===== src/rtl/cplx_alu_seq_if.sv =====
// Bundle between the complex-op sequencer, its launcher and the shared ALU.
// slave  : sequencer side (takes launch/operands and ALU result, drives status, results and ALU request)
// master : launcher/ALU side (the opposite directions)
interface cplx_alu_seq_if #(
    parameter int unsigned W = 32
);
    logic         start;
    logic [5:0]   op_sel;
    logic [W-1:0] a_re;
    logic [W-1:0] a_im;
    logic [W-1:0] b_re;
    logic [W-1:0] b_im;
    logic         busy;
    logic         done;
    logic         err;
    logic [W-1:0] res_re;
    logic [W-1:0] res_im;
    logic         alu_req;
    logic         alu_grant;
    logic [5:0]   alu_sel;
    logic [W-1:0] alu_a;
    logic [W-1:0] alu_b;
    logic [W-1:0] alu_y;
    logic         alu_ovf;

    modport slave (
        input  start, op_sel, a_re, a_im, b_re, b_im, alu_grant, alu_y, alu_ovf,
        output busy, done, err, res_re, res_im, alu_req, alu_sel, alu_a, alu_b
    );

    modport master (
        output start, op_sel, a_re, a_im, b_re, b_im, alu_grant, alu_y, alu_ovf,
        input  busy, done, err, res_re, res_im, alu_req, alu_sel, alu_a, alu_b
    );
endinterface


===== src/rtl/cplx_alu_seq.sv =====
// Complex-op sequencer: runs addc/subc/mulc/conjc as real micro-ops on a
// borrowed single-cycle ALU (request/grant, pipeline keeps priority).
// Ports: clk, rst_n (async, active-low), bus (cplx_alu_seq_if.slave):
//   start/op_sel/operands in, busy/done/err/res_* out, alu_* request port.
// Option: define CPLX_ALU_SEQ_OVF_EN to report ALU add/sub overflow via err.
module cplx_alu_seq #(
    parameter int unsigned W = 32
) (
    input  logic           clk,
    input  logic           rst_n,
    cplx_alu_seq_if.slave  bus
);
    typedef enum logic [1:0] {S_IDLE, S_ISSUE, S_DONE} state_t;

    localparam int unsigned KW = 3;
    localparam logic [5:0] OP_ADDC  = 6'd22;
    localparam logic [5:0] OP_SUBC  = 6'd23;
    localparam logic [5:0] OP_MULC  = 6'd24;
    localparam logic [5:0] OP_CONJC = 6'd27;
    localparam logic [5:0] SEL_ADD  = 6'd4;
    localparam logic [5:0] SEL_SUB  = 6'd5;
    localparam logic [5:0] SEL_MUL  = 6'd8;
    // micro-op destinations: t0..t3, real result, imag result
    localparam logic [2:0] D_T0 = 3'd0;
    localparam logic [2:0] D_T1 = 3'd1;
    localparam logic [2:0] D_T2 = 3'd2;
    localparam logic [2:0] D_T3 = 3'd3;
    localparam logic [2:0] D_RE = 3'd4;
    localparam logic [2:0] D_IM = 3'd5;

    state_t          state;
    logic [KW-1:0]   k;
    logic [5:0]      op_q;
    logic [W-1:0]    ar, ai, br, bi;
    logic [W-1:0]    t_q [4];
    logic [W-1:0]    pre_re;

    logic            legal;
    logic            granted;
    logic [5:0]      first_sel;
    logic [W-1:0]    first_a, first_b;
    logic [2:0]      cur_dst;
    logic            cur_last;
    logic [5:0]      nxt_sel;
    logic [W-1:0]    nxt_a, nxt_b;

`ifdef CPLX_ALU_SEQ_OVF_EN
    logic            ovf_q;
    logic            ovf_hit;
    assign ovf_hit = granted & bus.alu_ovf & (bus.alu_sel != SEL_MUL);
`else
    logic            alu_ovf_unused;
    assign alu_ovf_unused = bus.alu_ovf;
`endif

    assign granted = bus.alu_req & bus.alu_grant;

    // Micro-op 0 of the op being launched, straight from the input operands.
    always_comb begin
        legal     = 1'b1;
        first_sel = SEL_ADD;
        first_a   = bus.a_re;
        first_b   = bus.b_re;
        case (bus.op_sel)
            OP_ADDC:  first_sel = SEL_ADD;
            OP_SUBC:  first_sel = SEL_SUB;
            OP_MULC:  first_sel = SEL_MUL;
            OP_CONJC: begin
                first_sel = SEL_SUB;
                first_a   = '0;
                first_b   = bus.a_im;
            end
            default:  legal = 1'b0;
        endcase
    end

    // Destination of micro-op k and the ALU fields of micro-op k+1.
    always_comb begin
        cur_dst  = D_T0;
        cur_last = 1'b0;
        nxt_sel  = '0;
        nxt_a    = '0;
        nxt_b    = '0;
        case (op_q)
            OP_ADDC, OP_SUBC: begin
                cur_dst  = (k == 3'd0) ? D_RE : D_IM;
                cur_last = (k == 3'd1);
                nxt_sel  = (op_q == OP_ADDC) ? SEL_ADD : SEL_SUB;
                nxt_a    = ai;
                nxt_b    = bi;
            end
            OP_MULC: begin
                cur_last = (k == 3'd5);
                case (k)
                    3'd0:    cur_dst = D_T0;
                    3'd1:    cur_dst = D_T1;
                    3'd2:    cur_dst = D_T2;
                    3'd3:    cur_dst = D_T3;
                    3'd4:    cur_dst = D_RE;
                    default: cur_dst = D_IM;
                endcase
                // every temporary read here was captured on an earlier grant
                case (k)
                    3'd0:    begin nxt_sel = SEL_MUL; nxt_a = ai;     nxt_b = bi;     end
                    3'd1:    begin nxt_sel = SEL_MUL; nxt_a = ar;     nxt_b = bi;     end
                    3'd2:    begin nxt_sel = SEL_MUL; nxt_a = ai;     nxt_b = br;     end
                    3'd3:    begin nxt_sel = SEL_SUB; nxt_a = t_q[0]; nxt_b = t_q[1]; end
                    default: begin nxt_sel = SEL_ADD; nxt_a = t_q[2]; nxt_b = t_q[3]; end
                endcase
            end
            OP_CONJC: begin
                cur_dst  = D_IM;
                cur_last = 1'b1;
            end
            default: ;
        endcase
    end

    // Sequencer state, captured temporaries and all registered outputs.
    always_ff @(posedge clk or negedge rst_n) begin
        if (!rst_n) begin
            state       <= S_IDLE;
            k           <= '0;
            op_q        <= '0;
            ar          <= '0;
            ai          <= '0;
            br          <= '0;
            bi          <= '0;
            t_q         <= '{default: '0};
            pre_re      <= '0;
            bus.busy    <= 1'b0;
            bus.done    <= 1'b0;
            bus.err     <= 1'b0;
            bus.res_re  <= '0;
            bus.res_im  <= '0;
            bus.alu_req <= 1'b0;
            bus.alu_sel <= '0;
            bus.alu_a   <= '0;
            bus.alu_b   <= '0;
`ifdef CPLX_ALU_SEQ_OVF_EN
            ovf_q       <= 1'b0;
`endif
        end else begin
            case (state)
                S_IDLE: begin
                    bus.done <= 1'b0;
                    if (bus.start) begin
                        bus.busy <= 1'b1;
                        if (legal) begin
                            state       <= S_ISSUE;
                            op_q        <= bus.op_sel;
                            ar          <= bus.a_re;
                            ai          <= bus.a_im;
                            br          <= bus.b_re;
                            bi          <= bus.b_im;
                            k           <= '0;
                            bus.err     <= 1'b0;
                            bus.alu_req <= 1'b1;
                            bus.alu_sel <= first_sel;
                            bus.alu_a   <= first_a;
                            bus.alu_b   <= first_b;
`ifdef CPLX_ALU_SEQ_OVF_EN
                            ovf_q       <= 1'b0;
`endif
                        end else begin
                            state    <= S_DONE;
                            bus.done <= 1'b1;
                            bus.err  <= 1'b1;
                        end
                    end
                end
                S_ISSUE: begin
                    if (granted) begin
                        case (cur_dst)
                            D_T0:    t_q[0] <= bus.alu_y;
                            D_T1:    t_q[1] <= bus.alu_y;
                            D_T2:    t_q[2] <= bus.alu_y;
                            D_T3:    t_q[3] <= bus.alu_y;
                            D_RE:    pre_re <= bus.alu_y;
                            default: ;
                        endcase
                        if (cur_last) begin
                            // every op's final micro-op writes the imaginary part
                            state       <= S_DONE;
                            bus.done    <= 1'b1;
                            bus.res_im  <= bus.alu_y;
                            bus.res_re  <= (op_q == OP_CONJC) ? ar : pre_re;
                            bus.alu_req <= 1'b0;
                            bus.alu_sel <= '0;
                            bus.alu_a   <= '0;
                            bus.alu_b   <= '0;
`ifdef CPLX_ALU_SEQ_OVF_EN
                            bus.err     <= ovf_q | ovf_hit;
`endif
                        end else begin
                            k           <= KW'(k + 3'd1);
                            bus.alu_sel <= nxt_sel;
                            bus.alu_a   <= nxt_a;
                            bus.alu_b   <= nxt_b;
`ifdef CPLX_ALU_SEQ_OVF_EN
                            ovf_q       <= ovf_q | ovf_hit;
`endif
                        end
                    end
                end
                S_DONE: begin
                    state    <= S_IDLE;
                    bus.done <= 1'b0;
                    bus.busy <= 1'b0;
                end
                default: state <= S_IDLE;
            endcase
        end
    end
endmodule


===== src/flat_wrapper.sv =====
// flat-port wrapper written by rule: the top's interface ports become plain ports
module cplx_alu_seq_flat 
#(
    parameter int unsigned W = 32
)
  (clk, rst_n, bus_start, bus_op_sel, bus_a_re, bus_a_im, bus_b_re, bus_b_im, bus_alu_grant, bus_alu_y, bus_alu_ovf, bus_busy, bus_done, bus_err, bus_res_re, bus_res_im, bus_alu_req, bus_alu_sel, bus_alu_a, bus_alu_b);
  cplx_alu_seq_if #(.W(W)) bus_i ();
  input  logic clk;
  input  logic rst_n;
  input wire logic [$bits(bus_i.start)-1:0] bus_start;
  input wire logic [$bits(bus_i.op_sel)-1:0] bus_op_sel;
  input wire logic [$bits(bus_i.a_re)-1:0] bus_a_re;
  input wire logic [$bits(bus_i.a_im)-1:0] bus_a_im;
  input wire logic [$bits(bus_i.b_re)-1:0] bus_b_re;
  input wire logic [$bits(bus_i.b_im)-1:0] bus_b_im;
  input wire logic [$bits(bus_i.alu_grant)-1:0] bus_alu_grant;
  input wire logic [$bits(bus_i.alu_y)-1:0] bus_alu_y;
  input wire logic [$bits(bus_i.alu_ovf)-1:0] bus_alu_ovf;
  output wire logic [$bits(bus_i.busy)-1:0] bus_busy;
  output wire logic [$bits(bus_i.done)-1:0] bus_done;
  output wire logic [$bits(bus_i.err)-1:0] bus_err;
  output wire logic [$bits(bus_i.res_re)-1:0] bus_res_re;
  output wire logic [$bits(bus_i.res_im)-1:0] bus_res_im;
  output wire logic [$bits(bus_i.alu_req)-1:0] bus_alu_req;
  output wire logic [$bits(bus_i.alu_sel)-1:0] bus_alu_sel;
  output wire logic [$bits(bus_i.alu_a)-1:0] bus_alu_a;
  output wire logic [$bits(bus_i.alu_b)-1:0] bus_alu_b;
  assign bus_i.start = bus_start;
  assign bus_i.op_sel = bus_op_sel;
  assign bus_i.a_re = bus_a_re;
  assign bus_i.a_im = bus_a_im;
  assign bus_i.b_re = bus_b_re;
  assign bus_i.b_im = bus_b_im;
  assign bus_i.alu_grant = bus_alu_grant;
  assign bus_i.alu_y = bus_alu_y;
  assign bus_i.alu_ovf = bus_alu_ovf;
  assign bus_busy = bus_i.busy;
  assign bus_done = bus_i.done;
  assign bus_err = bus_i.err;
  assign bus_res_re = bus_i.res_re;
  assign bus_res_im = bus_i.res_im;
  assign bus_alu_req = bus_i.alu_req;
  assign bus_alu_sel = bus_i.alu_sel;
  assign bus_alu_a = bus_i.alu_a;
  assign bus_alu_b = bus_i.alu_b;
  cplx_alu_seq #(.W(W)) u_core (.clk(clk), .rst_n(rst_n), .bus(bus_i));
endmodule

===== config.mk =====
export PLATFORM = ihp-sg13g2
export DESIGN_NAME = cplx_alu_seq_flat
export DESIGN_NICKNAME = d
export VERILOG_FILES = /design/src/rtl/cplx_alu_seq_if.sv /design/src/rtl/cplx_alu_seq.sv /design/src/flat_wrapper.sv
export SDC_FILE = /design/constraint.sdc
export NUM_CORES = 1
export LEC_CHECK = 0
export BUFFER_PORTS_ARGS = -buffer_cell sg13g2_buf_2
export CAP_MARGIN = 20
export CORE_AREA = 20 20 248 342
export CTS_CLUSTER_DIAMETER = 50
export DETAILED_ROUTE_END_ITERATION = 6
export DIE_AREA = 0 0 268 362
export PLACE_DENSITY_LB_ADDON = 0.25
export RECOVER_POWER = 100
export SLEW_MARGIN = 15
export SYNTH_ARGS = -nofsm -noshare
export SYNTH_HDL_FRONTEND = slang
export SYNTH_SLANG_ARGS = --single-unit

===== constraint.sdc =====
create_clock -name clk -period 1.35 [get_ports clk]
set_input_delay 0.27 -clock clk [delete_from_list [all_inputs] [get_ports clk]]
set_output_delay 0.27 -clock clk [all_outputs]
set_load 0.01 [all_outputs]

==> results of run 1 <==
## synthesized netlist by cell type
cell type / n / area, um^2
mux2_1: 484 / 8780
dfrbpq_1: 434 / 21300
a22oi_1: 125 / 1360
a21oi_1: 106 / 962
nor2_1: 101 / 733
buf_1: 56 / 406
buf_2: 50 / 454
inv_1: 46 / 250
nand2b_1: 41 / 372
a21o_1: 39 / 495
buf_4: 32 / 464
buf_8: 22 / 519
o21ai_1: 16 / 145
buf_16: 12 / 544
nand2_1: 11 / 79.8
nor2b_1: 8 / 72.6
a221oi_1: 7 / 102
nand3_1: 4 / 36.3
nor2_2: 4 / 43.5
nand2b_2: 3 / 43.5
nor3_1: 3 / 27.2
and2_1: 2 / 18.1
and3_1: 2 / 25.4
nor3_2: 2 / 32.7
or2_1: 2 / 18.1
a21oi_2: 1 / 14.5
and4_1: 1 / 14.5
mux2_2: 1 / 20.0
nand3b_1: 1 / 12.7
nor2b_2: 1 / 12.7
nor4_1: 1 / 10.9
nor4_2: 1 / 21.8
or3_1: 1 / 12.7
tielo: 1 / 7.26
xnor2_1: 1 / 14.5
## power by group
group | internal (uW) | switching, uW
logic | 2800 | 2300
clock network | 8910 | 4170
registers | 20100 | 845
## per-stage QoR
stage | utilization | instance area, um^2 | hold WS, ps | TNS [ps] | total power [uW]
floorplan | - | 37400 | 252 | 0 | 23300
global placement | 0.589 | 42500 | 284 | -22190 | 25500
detailed placement | 0.589 | 42600 | 284 | -35590 | 25600
CTS | 0.652 | 47100 | 94.9 | -339 | 38800
global route | 0.669 | 48300 | 67.3 | -64300 | 40200
finish | 0.669 | 48300 | 145 | -30010 | 39100
## repair_timing
action	in CTS	in global routing
pin swaps	55	102
setup endpoints to repair	255	345
resized for setup	67	146
setup buffers	28	43
## area by class of cell
type / count / area, um^2 / area share
inverter: 46 / 250 / 0.00518
clock buffer: 84 / 3740 / 0.0775
sequential: 434 / 21300 / 0.440
timing repair buffer: 712 / 9230 / 0.191
tie: 3 / 21.8 / 0.000450
clock inverter: 11 / 78.0 / 0.00161
multi-input combinational: 969 / 13800 / 0.285
## flip-flops by register name, indices dropped and copies added, names as in the netlist, 6 cells and up
signal             cells
u_core.bus.alu_b      32
u_core.bi             32
u_core.ai             32
u_core.op_q            6
u_core.t_q           128
u_core.bus.res_re     32
u_core.br             32
u_core.ar             32
u_core.bus.res_im     32
u_core.bus.alu_a      32
u_core.pre_re         32
## metal layers
| metal | global-route usage | share of wire | vias up |
|---|---|---|---|
| Metal5 | 0 | 0.00010 | - |
| Metal3 | 0.193 | 0.47 | 372 |
| Metal1 | - | - | 7375 |
| Metal4 | 0.00220 | 0.027 | 4 |
| Metal2 | 0.267 | 0.51 | 7144 |
## worst paths after layout
kind,to,slack [ps],cells past startpoint
min in group asynchronous,u_core.bus.res_im[29]$_DFFE_PN0P_,320,1
min reg2reg,u_core.bus.err$_DFFE_PN0P_,290,2
max in group asynchronous,u_core.t_q[30]$_DFFE_PN0P_,-10,6
min,u_core.bi[4]$_DFFE_PN0P_,140,2
max reg2reg,u_core.bus.res_re[9]$_DFFE_PN0P_,-200,12
max,u_core.bus.res_re[9]$_DFFE_PN0P_,-200,12
## worst max-delay path: stages, from the launching register on
cell      delay [ps]
dfrbpq_1         180
nand2b_1         110
buf_8            100
buf_4             80
nor3_2            90
mux2_2           170
a21oi_2           90
nor2b_2          100
buf_8            140
buf_16           100
buf_2             80
buf_8             60
mux2_1           140
## kinds of logic after synthesis
group | after synthesis | synth area share
xor gates and xnor gates | 1 | 0.000388
other | 1 | 0.000194
DFF | 434 | 0.569
AOI/OAI and AO/OA | 294 | 0.0822
and+or+nand+nor | 189 | 0.0425
muxes | 485 | 0.235
buffers and inverters | 218 | 0.0706
==> summary.txt, run 1 <==
Run status
  • Status: complete, but fails checks
  • Violated checks: max-fanout violations, negative setup slack

Worst setup path
  • Maximum fanout count along the critical path: 8
  • CP Class: flop to flop
  • Type of destination of the critical path: flop
  • Data required, critical path: between 1500 and 2000 ps
  • Critical path startpoint category: flop
  • Critical register-to-register path startpoint: u_core.op_q[5]$_DFFE_PN0P_
  • Data arrival time of the critical path: between 1500 and 2000 ps
  • Timing startpoint of the critical path: u_core.op_q[5]$_DFFE_PN0P_

Clock tree
  • TritonCTS Sinks: 434
  • Hold_buf cts: 0
  • Clock buffer depth: 3
  • Worst-Skew Late Latency: 320 ps
  • H-Tree Level Count: 4
  • Clk pin slew, worst setup/hold paths: 20 ps
  • Clock tree from TritonCTS: done
  • TritonCTS buffer count: 75
  • Root buffer selected by CTS: buf_16

STA
  • Highest clock rate: between 0.6 and 0.7 GHz
  • Final Hold Vio Count: 0
  • Worst Tran Pin Value: 257 ps
  • Number of max-slew violations in the final report: 0
  • Final clock skew: 16.2 ps
  • Final critical path time including I/O delays and setup: 1550 ps
  • Headroom to the max-slew limit: 0.898
  • Number of max-fanout violations in the final report: 1
  • Share of the clock period used by the worst path after layout: 1.15
  • Unrepaired setup endpoints after global routing: yes
  • Number of setup violations in the final report: 297
  • Worst Setup Slack, final: -197 ps

Detailed routing
  • Count of routing violations after the opening detailed-route iteration: 704
  • First-pass iteration count of the detailed router: 5
  • Metal3 wire len: 40700 um
  • Number of nets with antenna violations after detailed routing: 0
  • Routed vias: 14895
  • WL final: 87200 um
  • Routed length on Metal2: 44200 um
  • Via density per instance: ~6.6
  • DRC violations left: 0
  • Sum of Metal4 wire segment lengths after detailed routing: approximately 2300 um
  • Drt wl/cell: 38.6 um

GRT
  • Overall overflow remaining after global route: 0
  • Number of antenna violations at the first check in global routing: 0
  • Number of global-route vias before repair: 15883
  • Overall routing resource usage: 0.114
  • Pin count of the biggest net entering global routing: 17
  • Wire length of the first global-routing pass: 126000 um

Pwr
  • Power per cell area: between 800 and 900 nW/um^2
  • Worst VDD drop: 12500 uV
  • Reported leakage power: 1.97 uW

Synthesis
  • Count of unique library cells instantiated by Yosys: 35
  • Sequential-to-total area share from yosys stat: 0.569
  • Count of yosys warnings during synthesis: 1
  • Gate count of the mapped netlist: 1622
  • Total of flip-flops plus latches after synthesis: 434
  • Mean post-synth cell area: ~23 um^2
  • Post-Synthesis Cell Area: 37400 um^2

Place
  • DP Cell Count: 2103
  • Setup slack after placement: -195 ps
  • Last weighted congestion value of the routability-driven placer: between 0.5 and 0.6
  • Final HPWL DP: 66500 um
  • Port Buffers: 304

Floorplan
  • Vertical extent of the die: around 360 um
  • I/O Pins: 309
  • Standard-cell rows: between 80 and 90
  • Die ar.: 97000 um^2
  • Number of tap cells added at floorplan: 0
  • DIE WIDTH: 268 um
  • Core Area: between 70000 and 80000 um^2
  • Initial cell density of the core: 0.518

Final layout
  • Number of filler cells placed in the layout: 3129
  • Most common cell after layout, fill and taps aside: mux2_1
  • Most frequent cells in the layout: 484 x mux2_1, 433 x dfrbpq_1, 335 x buf_1, 209 x buf_2, 137 x buf_16
  • Post-layout nets: 2412
  • Area growth from synthesis to layout: 29.3%
  • Final standard cell count with taps included and fillers excluded: 2259
  • Number of diodes added for antenna fixing: 0
  • Proportion of layout cells with a drive suffix above 1: 0.239

Worst hold path
  • Min-Delay Startpoint: bus_b_im[4]
  • Hold crit path type: input port to flop

Flow run
  • MaxCap Viol Count: 0
(Power assumes the default switching activity.)
==> inputs of run 2 (changes only) <==
--- a/config.mk
+++ b/config.mk
@@ -11,6 +11,7 @@
 export CTS_CLUSTER_DIAMETER = 50
 export DETAILED_ROUTE_END_ITERATION = 6
 export DIE_AREA = 0 0 268 362
+export HOLD_SLACK_MARGIN = 0.15
 export PLACE_DENSITY_LB_ADDON = 0.25
 export RECOVER_POWER = 100
 export SLEW_MARGIN = 15
==> summary.txt, run 2 (synthesized netlist as in run 1, its figures left out) <==
Final layout
  • Post-layout nets: 2544
  • Area growth from synthesis to layout: 34.8%
  • Most frequent cells in the layout: 484 x mux2_1, 433 x dfrbpq_1, 337 x buf_1, 209 x buf_2, 131 x buf_16
  • Register with the highest flop count: u_core.t_q
  • Number of diodes added for antenna fixing: 0
  • Most common cell after layout, fill and taps aside: mux2_1
  • Proportion of layout cells with a drive suffix above 1: 0.227
  • Final standard cell count with taps included and fillers excluded: approximately 2400
  • Number of flip-flops in the largest register: 128

Run status
  • Status: complete, but fails checks
  • Violated checks: max-fanout violations, negative setup slack

GRT
  • Number of antenna violations at the first check in global routing: 0
  • Pin count of the biggest net entering global routing: 17
  • Metal4 layer usage reported by global route: 0.00224
  • Wire length of the first global-routing pass: about 130000 um
  • Metal2 routing resource usage after global routing: 0.279
  • Overall overflow remaining after global route: 0
  • Most congested layer reported by global routing: Metal2
  • Metal3 layer usage reported by global route: 0.194
  • Overall routing resource usage: 0.117
  • Number of global-route vias before repair: 16442

Clock tree
  • Clock buffer depth: 3
  • Clock tree from TritonCTS: done
  • TritonCTS Sinks: roughly 430
  • Root buffer selected by CTS: buf_16
  • Clk pin slew, worst setup/hold paths: 20 ps
  • TritonCTS buffer count: 75
  • Worst-Skew Late Latency: 320 ps
  • H-Tree Level Count: 4

Worst setup path
  • Critical path startpoint category: flop
  • Type of destination of the critical path: flop
  • Data arrival time of the critical path: 1700 ps
  • RR Endpoint: u_core.t_q[78]$_DFFE_PN0P_
  • Minimum setup slack among reg-to-reg paths: -150 ps
  • Worst Setup EP: u_core.t_q[78]$_DFFE_PN0P_
  • Data required, critical path: between 1500 and 2000 ps
  • CP Class: flop to flop
  • Timing startpoint of the critical path: u_core.op_q[5]$_DFFE_PN0P_
  • Critical register-to-register path startpoint: u_core.op_q[5]$_DFFE_PN0P_
  • Maximum fanout count along the critical path: 8
  • Worst Reg2Reg Path Length in Cells: 10

Detailed routing
  • WL final: 89700 um
  • Count of routing violations after the opening detailed-route iteration: around 760
  • Via density per instance: 6.47
  • DRC violations left: 0
  • Drt wl/cell: about 38 um
  • Number of nets with antenna violations after detailed routing: 0
  • First-pass iteration count of the detailed router: 5
  • Routed vias: 15461

STA
  • Final Hold Vio Count: 0
  • Unrepaired setup endpoints after global routing: yes
  • Smallest hold slack: 187 ps
  • Final clock skew: between 15 and 20 ps
  • Number of max-fanout violations in the final report: 1
  • Headroom to the max-slew limit: 0.895
  • Share of the clock period used by the worst path after layout: 1.11
  • Worst Setup Slack, final: -153 ps
  • Highest clock rate: 0.665 GHz
  • Worst Tran Pin Value: approximately 260 ps
  • Number of max-slew violations in the final report: 0
  • Number of setup violations in the final report: roughly 310
  • Final critical path time including I/O delays and setup: 1500 ps

Place
  • Last weighted congestion value of the routability-driven placer: 0.563
  • Port Buffers: 304
  • Final HPWL DP: around 67000 um
  • DP Cell Count: 2103

Flow run
  • MaxCap Viol Count: 0

Pwr
  • Reported leakage power: around 1.9 uW
  • Sequential group share of total power: 0.532
  • Power per cell area: between 700 and 800 nW/um^2
  • Fraction of power consumed by the clock network: 0.333
  • Worst VDD drop: approximately 17000 uV
  • Switching Share: 0.189
  • Combinational group share of total power: 0.135
  • Cell Int Power: 31900 uW
  • Net switching power: around 7400 uW

Worst hold path
  • WHS Path Cells: 2
  • Min-Delay Startpoint: bus_a_im[6]
  • Hold crit path type: input port to flop

Floorplan
  • Die ar.: 97000 um^2
  • Standard-cell rows: 84
  • Vertical extent of the die: 362 um
  • I/O Pins: 309
  • Number of tap cells added at floorplan: 0
  • Initial cell density of the core: 0.518
  • DIE WIDTH: 268 um
  • Core Area: 72200 um^2
==> run 2: cell types whose count changed in the layout (fill, tap and decap cells not counted), moves of 2 or more <==
cell | before | now
buf_8 | 84 | 95
buf_4 | 31 | 26
buf_16 | 137 | 131
a21oi_2 | 39 | 41
buf_1 | 335 | 337
a21oi_1 | 68 | 66
dlygate4sd3_1 | 0 | 130
==> run 2: worst min path at each step <==
stage / endpoint / slack, ps
global route: u_core.ai[6]$_DFFE_PN0P_ / 150
CTS: u_core.ai[2]$_DFFE_PN0P_ / 150
global placement: u_core.bus.alu_b[18]$_DFFE_PN0P_ / 280
detailed placement: u_core.bus.busy$_DFFE_PN0P_ / 280
finish: u_core.ai[6]$_DFFE_PN0P_ / 190
floorplan: u_core.op_q[5]$_DFFE_PN0P_ / 250
==> run 2: worst max-delay path, cell delays in order (launching register included) <==
cell      delay, ps
dfrbpq_1        170
nand2b_1        100
buf_8           100
buf_8            70
nor4_2          240
buf_1           130
nand3_1         130
buf_2           130
buf_8            90
buf_16           90
mux2_1          130
==> run 2: timing repair <==
item,CTS,global route
pin swaps,55,100
hold buffers,122,8
gates resized for setup,67,149
setup buffers,28,44
endpoints found under the setup margin,255,345
hold endpoints to repair,127,22
==> run 2: power groups by stage <==
stage	Clock, uW	Combinational, uW	Sequential [uW]
after detailed placement	0	4640	21000
after floorplan	0	2410	20800
after global placement	0	4520	21000
after CTS	13100	5020	20900
final	13100	5320	20900
after global routing	13600	5730	21100
==> run 2: area by class of cell <==
| class | instances | area, um^2 |
|---|---|---|
| repair buffers | 844 | 11300 |
| clock buffers | 84 | 3740 |
| tie cells | 3 | 21.8 |
| flip-flops and latches | 434 | 21300 |
| fillers | 2964 | 21800 |
| inverters | 46 | 250 |
| multi-input cells | 969 | 13800 |
| clock inverters | 11 | 78.0 |
==> run 2: per-stage QoR <==
| stage | power [uW] | TNS (ps) | area (um^2) | util | setup slack [ps] |
|---|---|---|---|---|---|
| 6_report | 39400 | -24290 | 50400 | 0.698 | -153 |
| 5_1_grt | 40400 | -58050 | 50400 | 0.698 | -242 |
| 4_1_cts | 39000 | -361 | 49100 | 0.680 | -20.0 |
| 3_5_place_dp | 25600 | -35590 | 42600 | 0.589 | -195 |
| 3_3_place_gp | 25500 | -22190 | 42500 | 0.589 | -168 |
| 2_1_floorplan | 23300 | 0 | 37400 | - | 40.9 |
==> run 2: per-layer routing <==
layer | vias to the layer above | wire, um
Metal2 | 7427 | 46100
Metal5 | - | 2
Metal3 | 392 | 40800
Metal4 | 2 | 2790
Metal1 | 7640 | -
==> inputs of run 3 (changes only) <==
--- a/config.mk
+++ b/config.mk
@@ -7,13 +7,14 @@
 export LEC_CHECK = 0
 export BUFFER_PORTS_ARGS = -buffer_cell sg13g2_buf_2
 export CAP_MARGIN = 20
-export CORE_AREA = 20 20 248 342
+export CORE_AREA = 20 20 238 328
 export CTS_CLUSTER_DIAMETER = 50
 export DETAILED_ROUTE_END_ITERATION = 6
-export DIE_AREA = 0 0 268 362
+export DIE_AREA = 0 0 258 348
 export HOLD_SLACK_MARGIN = 0.15
 export PLACE_DENSITY_LB_ADDON = 0.25
 export RECOVER_POWER = 100
+export SKIP_LAST_GASP = 1
 export SLEW_MARGIN = 15
 export SYNTH_ARGS = -nofsm -noshare
 export SYNTH_HDL_FRONTEND = slang
==> constraint.sdc (replaced) <==
create_clock -name clk -period 1.6 [get_ports clk]
set_input_delay 0.32 -clock clk [delete_from_list [all_inputs] [get_ports clk]]
set_output_delay 0.32 -clock clk [all_outputs]
set_load 0.01 [all_outputs]
==> summary.txt, run 3 (synthesized netlist as in run 1, its figures left out) <==
Place
  • Final HPWL DP: 65300 um
  • Last weighted congestion value of the routability-driven placer: approximately 0.55
  • Port Buffers: 304
  • DP Cell Count: approximately 2000

Pwr
  • Reported leakage power: 1.72 uW
  • Power per cell area: 696 nW/um^2
  • Worst VDD drop: 11200 uV

Worst hold path
  • Hold EP: u_core.bi[24]$_DFFE_PN0P_
  • Min-Delay Startpoint: bus_b_im[24]
  • WHS Path Cells: 2
  • Hold crit path type: input port to flop

STA
  • Final Hold Vio Count: 0
  • Headroom to the max-slew limit: 0.783
  • Unrepaired setup endpoints after global routing: no
  • Number of setup violations in the final report: 0
  • Number of max-slew violations in the final report: 0
  • Highest clock rate: 0.652 GHz
  • Final clock skew: slightly above 6 ps
  • Final critical path time including I/O delays and setup: 1530 ps
  • Worst Tran Pin Value: 543 ps
  • Sum of negative setup slack: 0 ps
  • Share of the clock period used by the worst path after layout: 0.958
  • Number of max-fanout violations in the final report: 0

Final layout
  • Proportion of layout cells with a drive suffix above 1: 0.165
  • Number of filler cells placed in the layout: between 3000 and 4000
  • Most common cell after layout, fill and taps aside: mux2_1
  • Register with the highest flop count: u_core.t_q
  • Area growth from synthesis to layout: 16.3%
  • Final standard cell count with taps included and fillers excluded: 2122
  • Number of diodes added for antenna fixing: 0
  • Number of flip-flops in the largest register: 128
  • Most frequent cells in the layout: 485 x mux2_1, 434 x dfrbpq_1, 328 x buf_1, 214 x buf_2, 125 x a22oi_1
  • Post-layout nets: approximately 2300

Floorplan
  • Core Area: 65800 um^2
  • Initial cell density of the core: 0.569
  • Standard-cell rows: 80
  • Number of tap cells added at floorplan: 0
  • Die ar.: 89800 um^2
  • DIE WIDTH: 258 um
  • Vertical extent of the die: 348 um
  • I/O Pins: 309

Worst setup path
  • Delay of the slowest cell on the worst path: about 260 ps
  • Cell seen most often among critical-path stages: buf_1
  • Worst Reg2Reg Path Length in Cells: 7
  • Critical register-to-register path startpoint: u_core.state[1]$_DFFE_PN0P_
  • Critical path startpoint category: input port
  • Data arrival time of the critical path: 1700 ps
  • Slowest library cell on the worst path: buf_1
  • Minimum setup slack among reg-to-reg paths: 70 ps
  • CP Class: input port to flop
  • RR Endpoint: u_core.t_q[120]$_DFFE_PN0P_
  • Maximum fanout count along the critical path: 8
  • Cell breakdown of the critical path: buf_1 -> nor2b_1 -> a22oi_1 -> nand2b_1 -> nor2_1 -> buf_1 -> buf_1 -> buf_8 -> mux2_1
  • Type of destination of the critical path: flop
  • Data required, critical path: 1760 ps

Detailed routing
  • First-pass iteration count of the detailed router: 5
  • Count of routing violations after the opening detailed-route iteration: 923
  • Drt wl/cell: 39.1 um
  • DRC violations left: 0
  • Number of nets with antenna violations after detailed routing: 0
  • Via density per instance: 6.79
  • WL final: 83000 um
  • Routed vias: 14398

Clock tree
  • Hold_buf cts: 0
  • TritonCTS Sinks: 434
  • Clk pin slew, worst setup/hold paths: 20 ps
  • Root buffer selected by CTS: buf_16
  • TritonCTS buffer count: 65
  • H-Tree Level Count: 3
  • Clock buffer depth: 3
  • Worst-Skew Late Latency: 290 ps
  • Clock tree from TritonCTS: done

GRT
  • Overall overflow remaining after global route: 0
  • Wire length of the first global-routing pass: 121000 um
  • Metal3 layer usage reported by global route: 0.182
  • Number of antenna violations at the first check in global routing: 0
  • Overall routing resource usage: 0.119
  • Metal2 routing resource usage after global routing: 0.302
  • Pin count of the biggest net entering global routing: 9
  • Number of global-route vias before repair: around 15000
  • Metal4 layer usage reported by global route: 0.00300
  • Most congested layer reported by global routing: Metal2

Flow run
  • MaxCap Viol Count: 0

Run status
  • Status: completed
## run 3: cell types whose count changed in the layout (fill, tap and decap cells not counted), sizes merged
| cell | change |
|---|---|
| dlygate4sd3 | -130 |
| buf | -136 |
| inv | -3 |
## run 3: what timing repair did
item / in CTS / in global routing
setup buffers: 0 / 3
gates resized for setup: 0 / 5
endpoints found under the setup margin: 0 / 67
## run 3: through the flow
| step | power, uW | hold WS, ps | utilization | setup slack, ps | area [um^2] |
|---|---|---|---|---|---|
| after floorplan | 19600 | 252 | - | 241 | 37400 |
| after global placement | 21300 | 263 | 0.625 | 7.81 | 41100 |
| after detailed placement | 21400 | 266 | 0.625 | -68.7 | 41100 |
| after CTS | 30400 | 174 | 0.671 | 10.0 | 44100 |
| after global routing | 31100 | 172 | 0.661 | 0.403 | 43500 |
| final | 30300 | 223 | 0.661 | 67.3 | 43500 |
## run 3: cell type report
class / count / area, um^2 / area share
multi-input combinational: 969 / 13500 / 0.310
inverter: 46 / 250 / 0.00576
sequential: 434 / 21300 / 0.489
clock inverter: 8 / 49.0 / 0.00113
clock buffer: 66 / 2970 / 0.0684
tie: 3 / 21.8 / 0.000501
timing repair buffer: 596 / 5420 / 0.125
## run 3: worst max path at each step
stage | from | endpoint | slack [ps] | cells past startpoint
6_report | bus_op_sel[3] | u_core.ar[12]$_DFFE_PN0P_ | 70 | 9
3_3_place_gp | bus_op_sel[3] | u_core.br[6]$_DFFE_PN0P_ | 8 | 9
5_1_grt | u_core.state[1]$_DFFE_PN0P_ | u_core.t_q[120]$_DFFE_PN0P_ | 0.4 | 7
3_5_place_dp | bus_op_sel[3] | u_core.br[7]$_DFFE_PN0P_ | -70 | 9
4_1_cts | u_core.op_q[5]$_DFFE_PN0P_ | u_core.t_q[82]$_DFFE_PN0P_ | 10 | 8
2_1_floorplan | bus_op_sel[1] | u_core.op_q[1]$_DFFE_PN0P_ | 240 | 10
## run 3: worst max-delay path, delay by kind of cell
kind / cells / cell delay, ps
buffers and inverters: 4 / 620
muxes: 1 / 170
AOI/OAI and AO/OA: 1 / 120
and+or+nand+nor: 3 / 460
## run 3: per-layer routing
| layer | wire, um | vias up |
|---|---|---|
| Metal4 | 2830 | 4 |
| Metal5 | 15 | - |
| Metal3 | 35900 | 402 |
| Metal2 | 44200 | 6907 |
| Metal1 | - | 7085 |
## run 3: report_power, final
group / internal, uW / switching [uW]
logic: 1780 / 1750
clock network: 5970 / 3140
registers: 16900 / 692
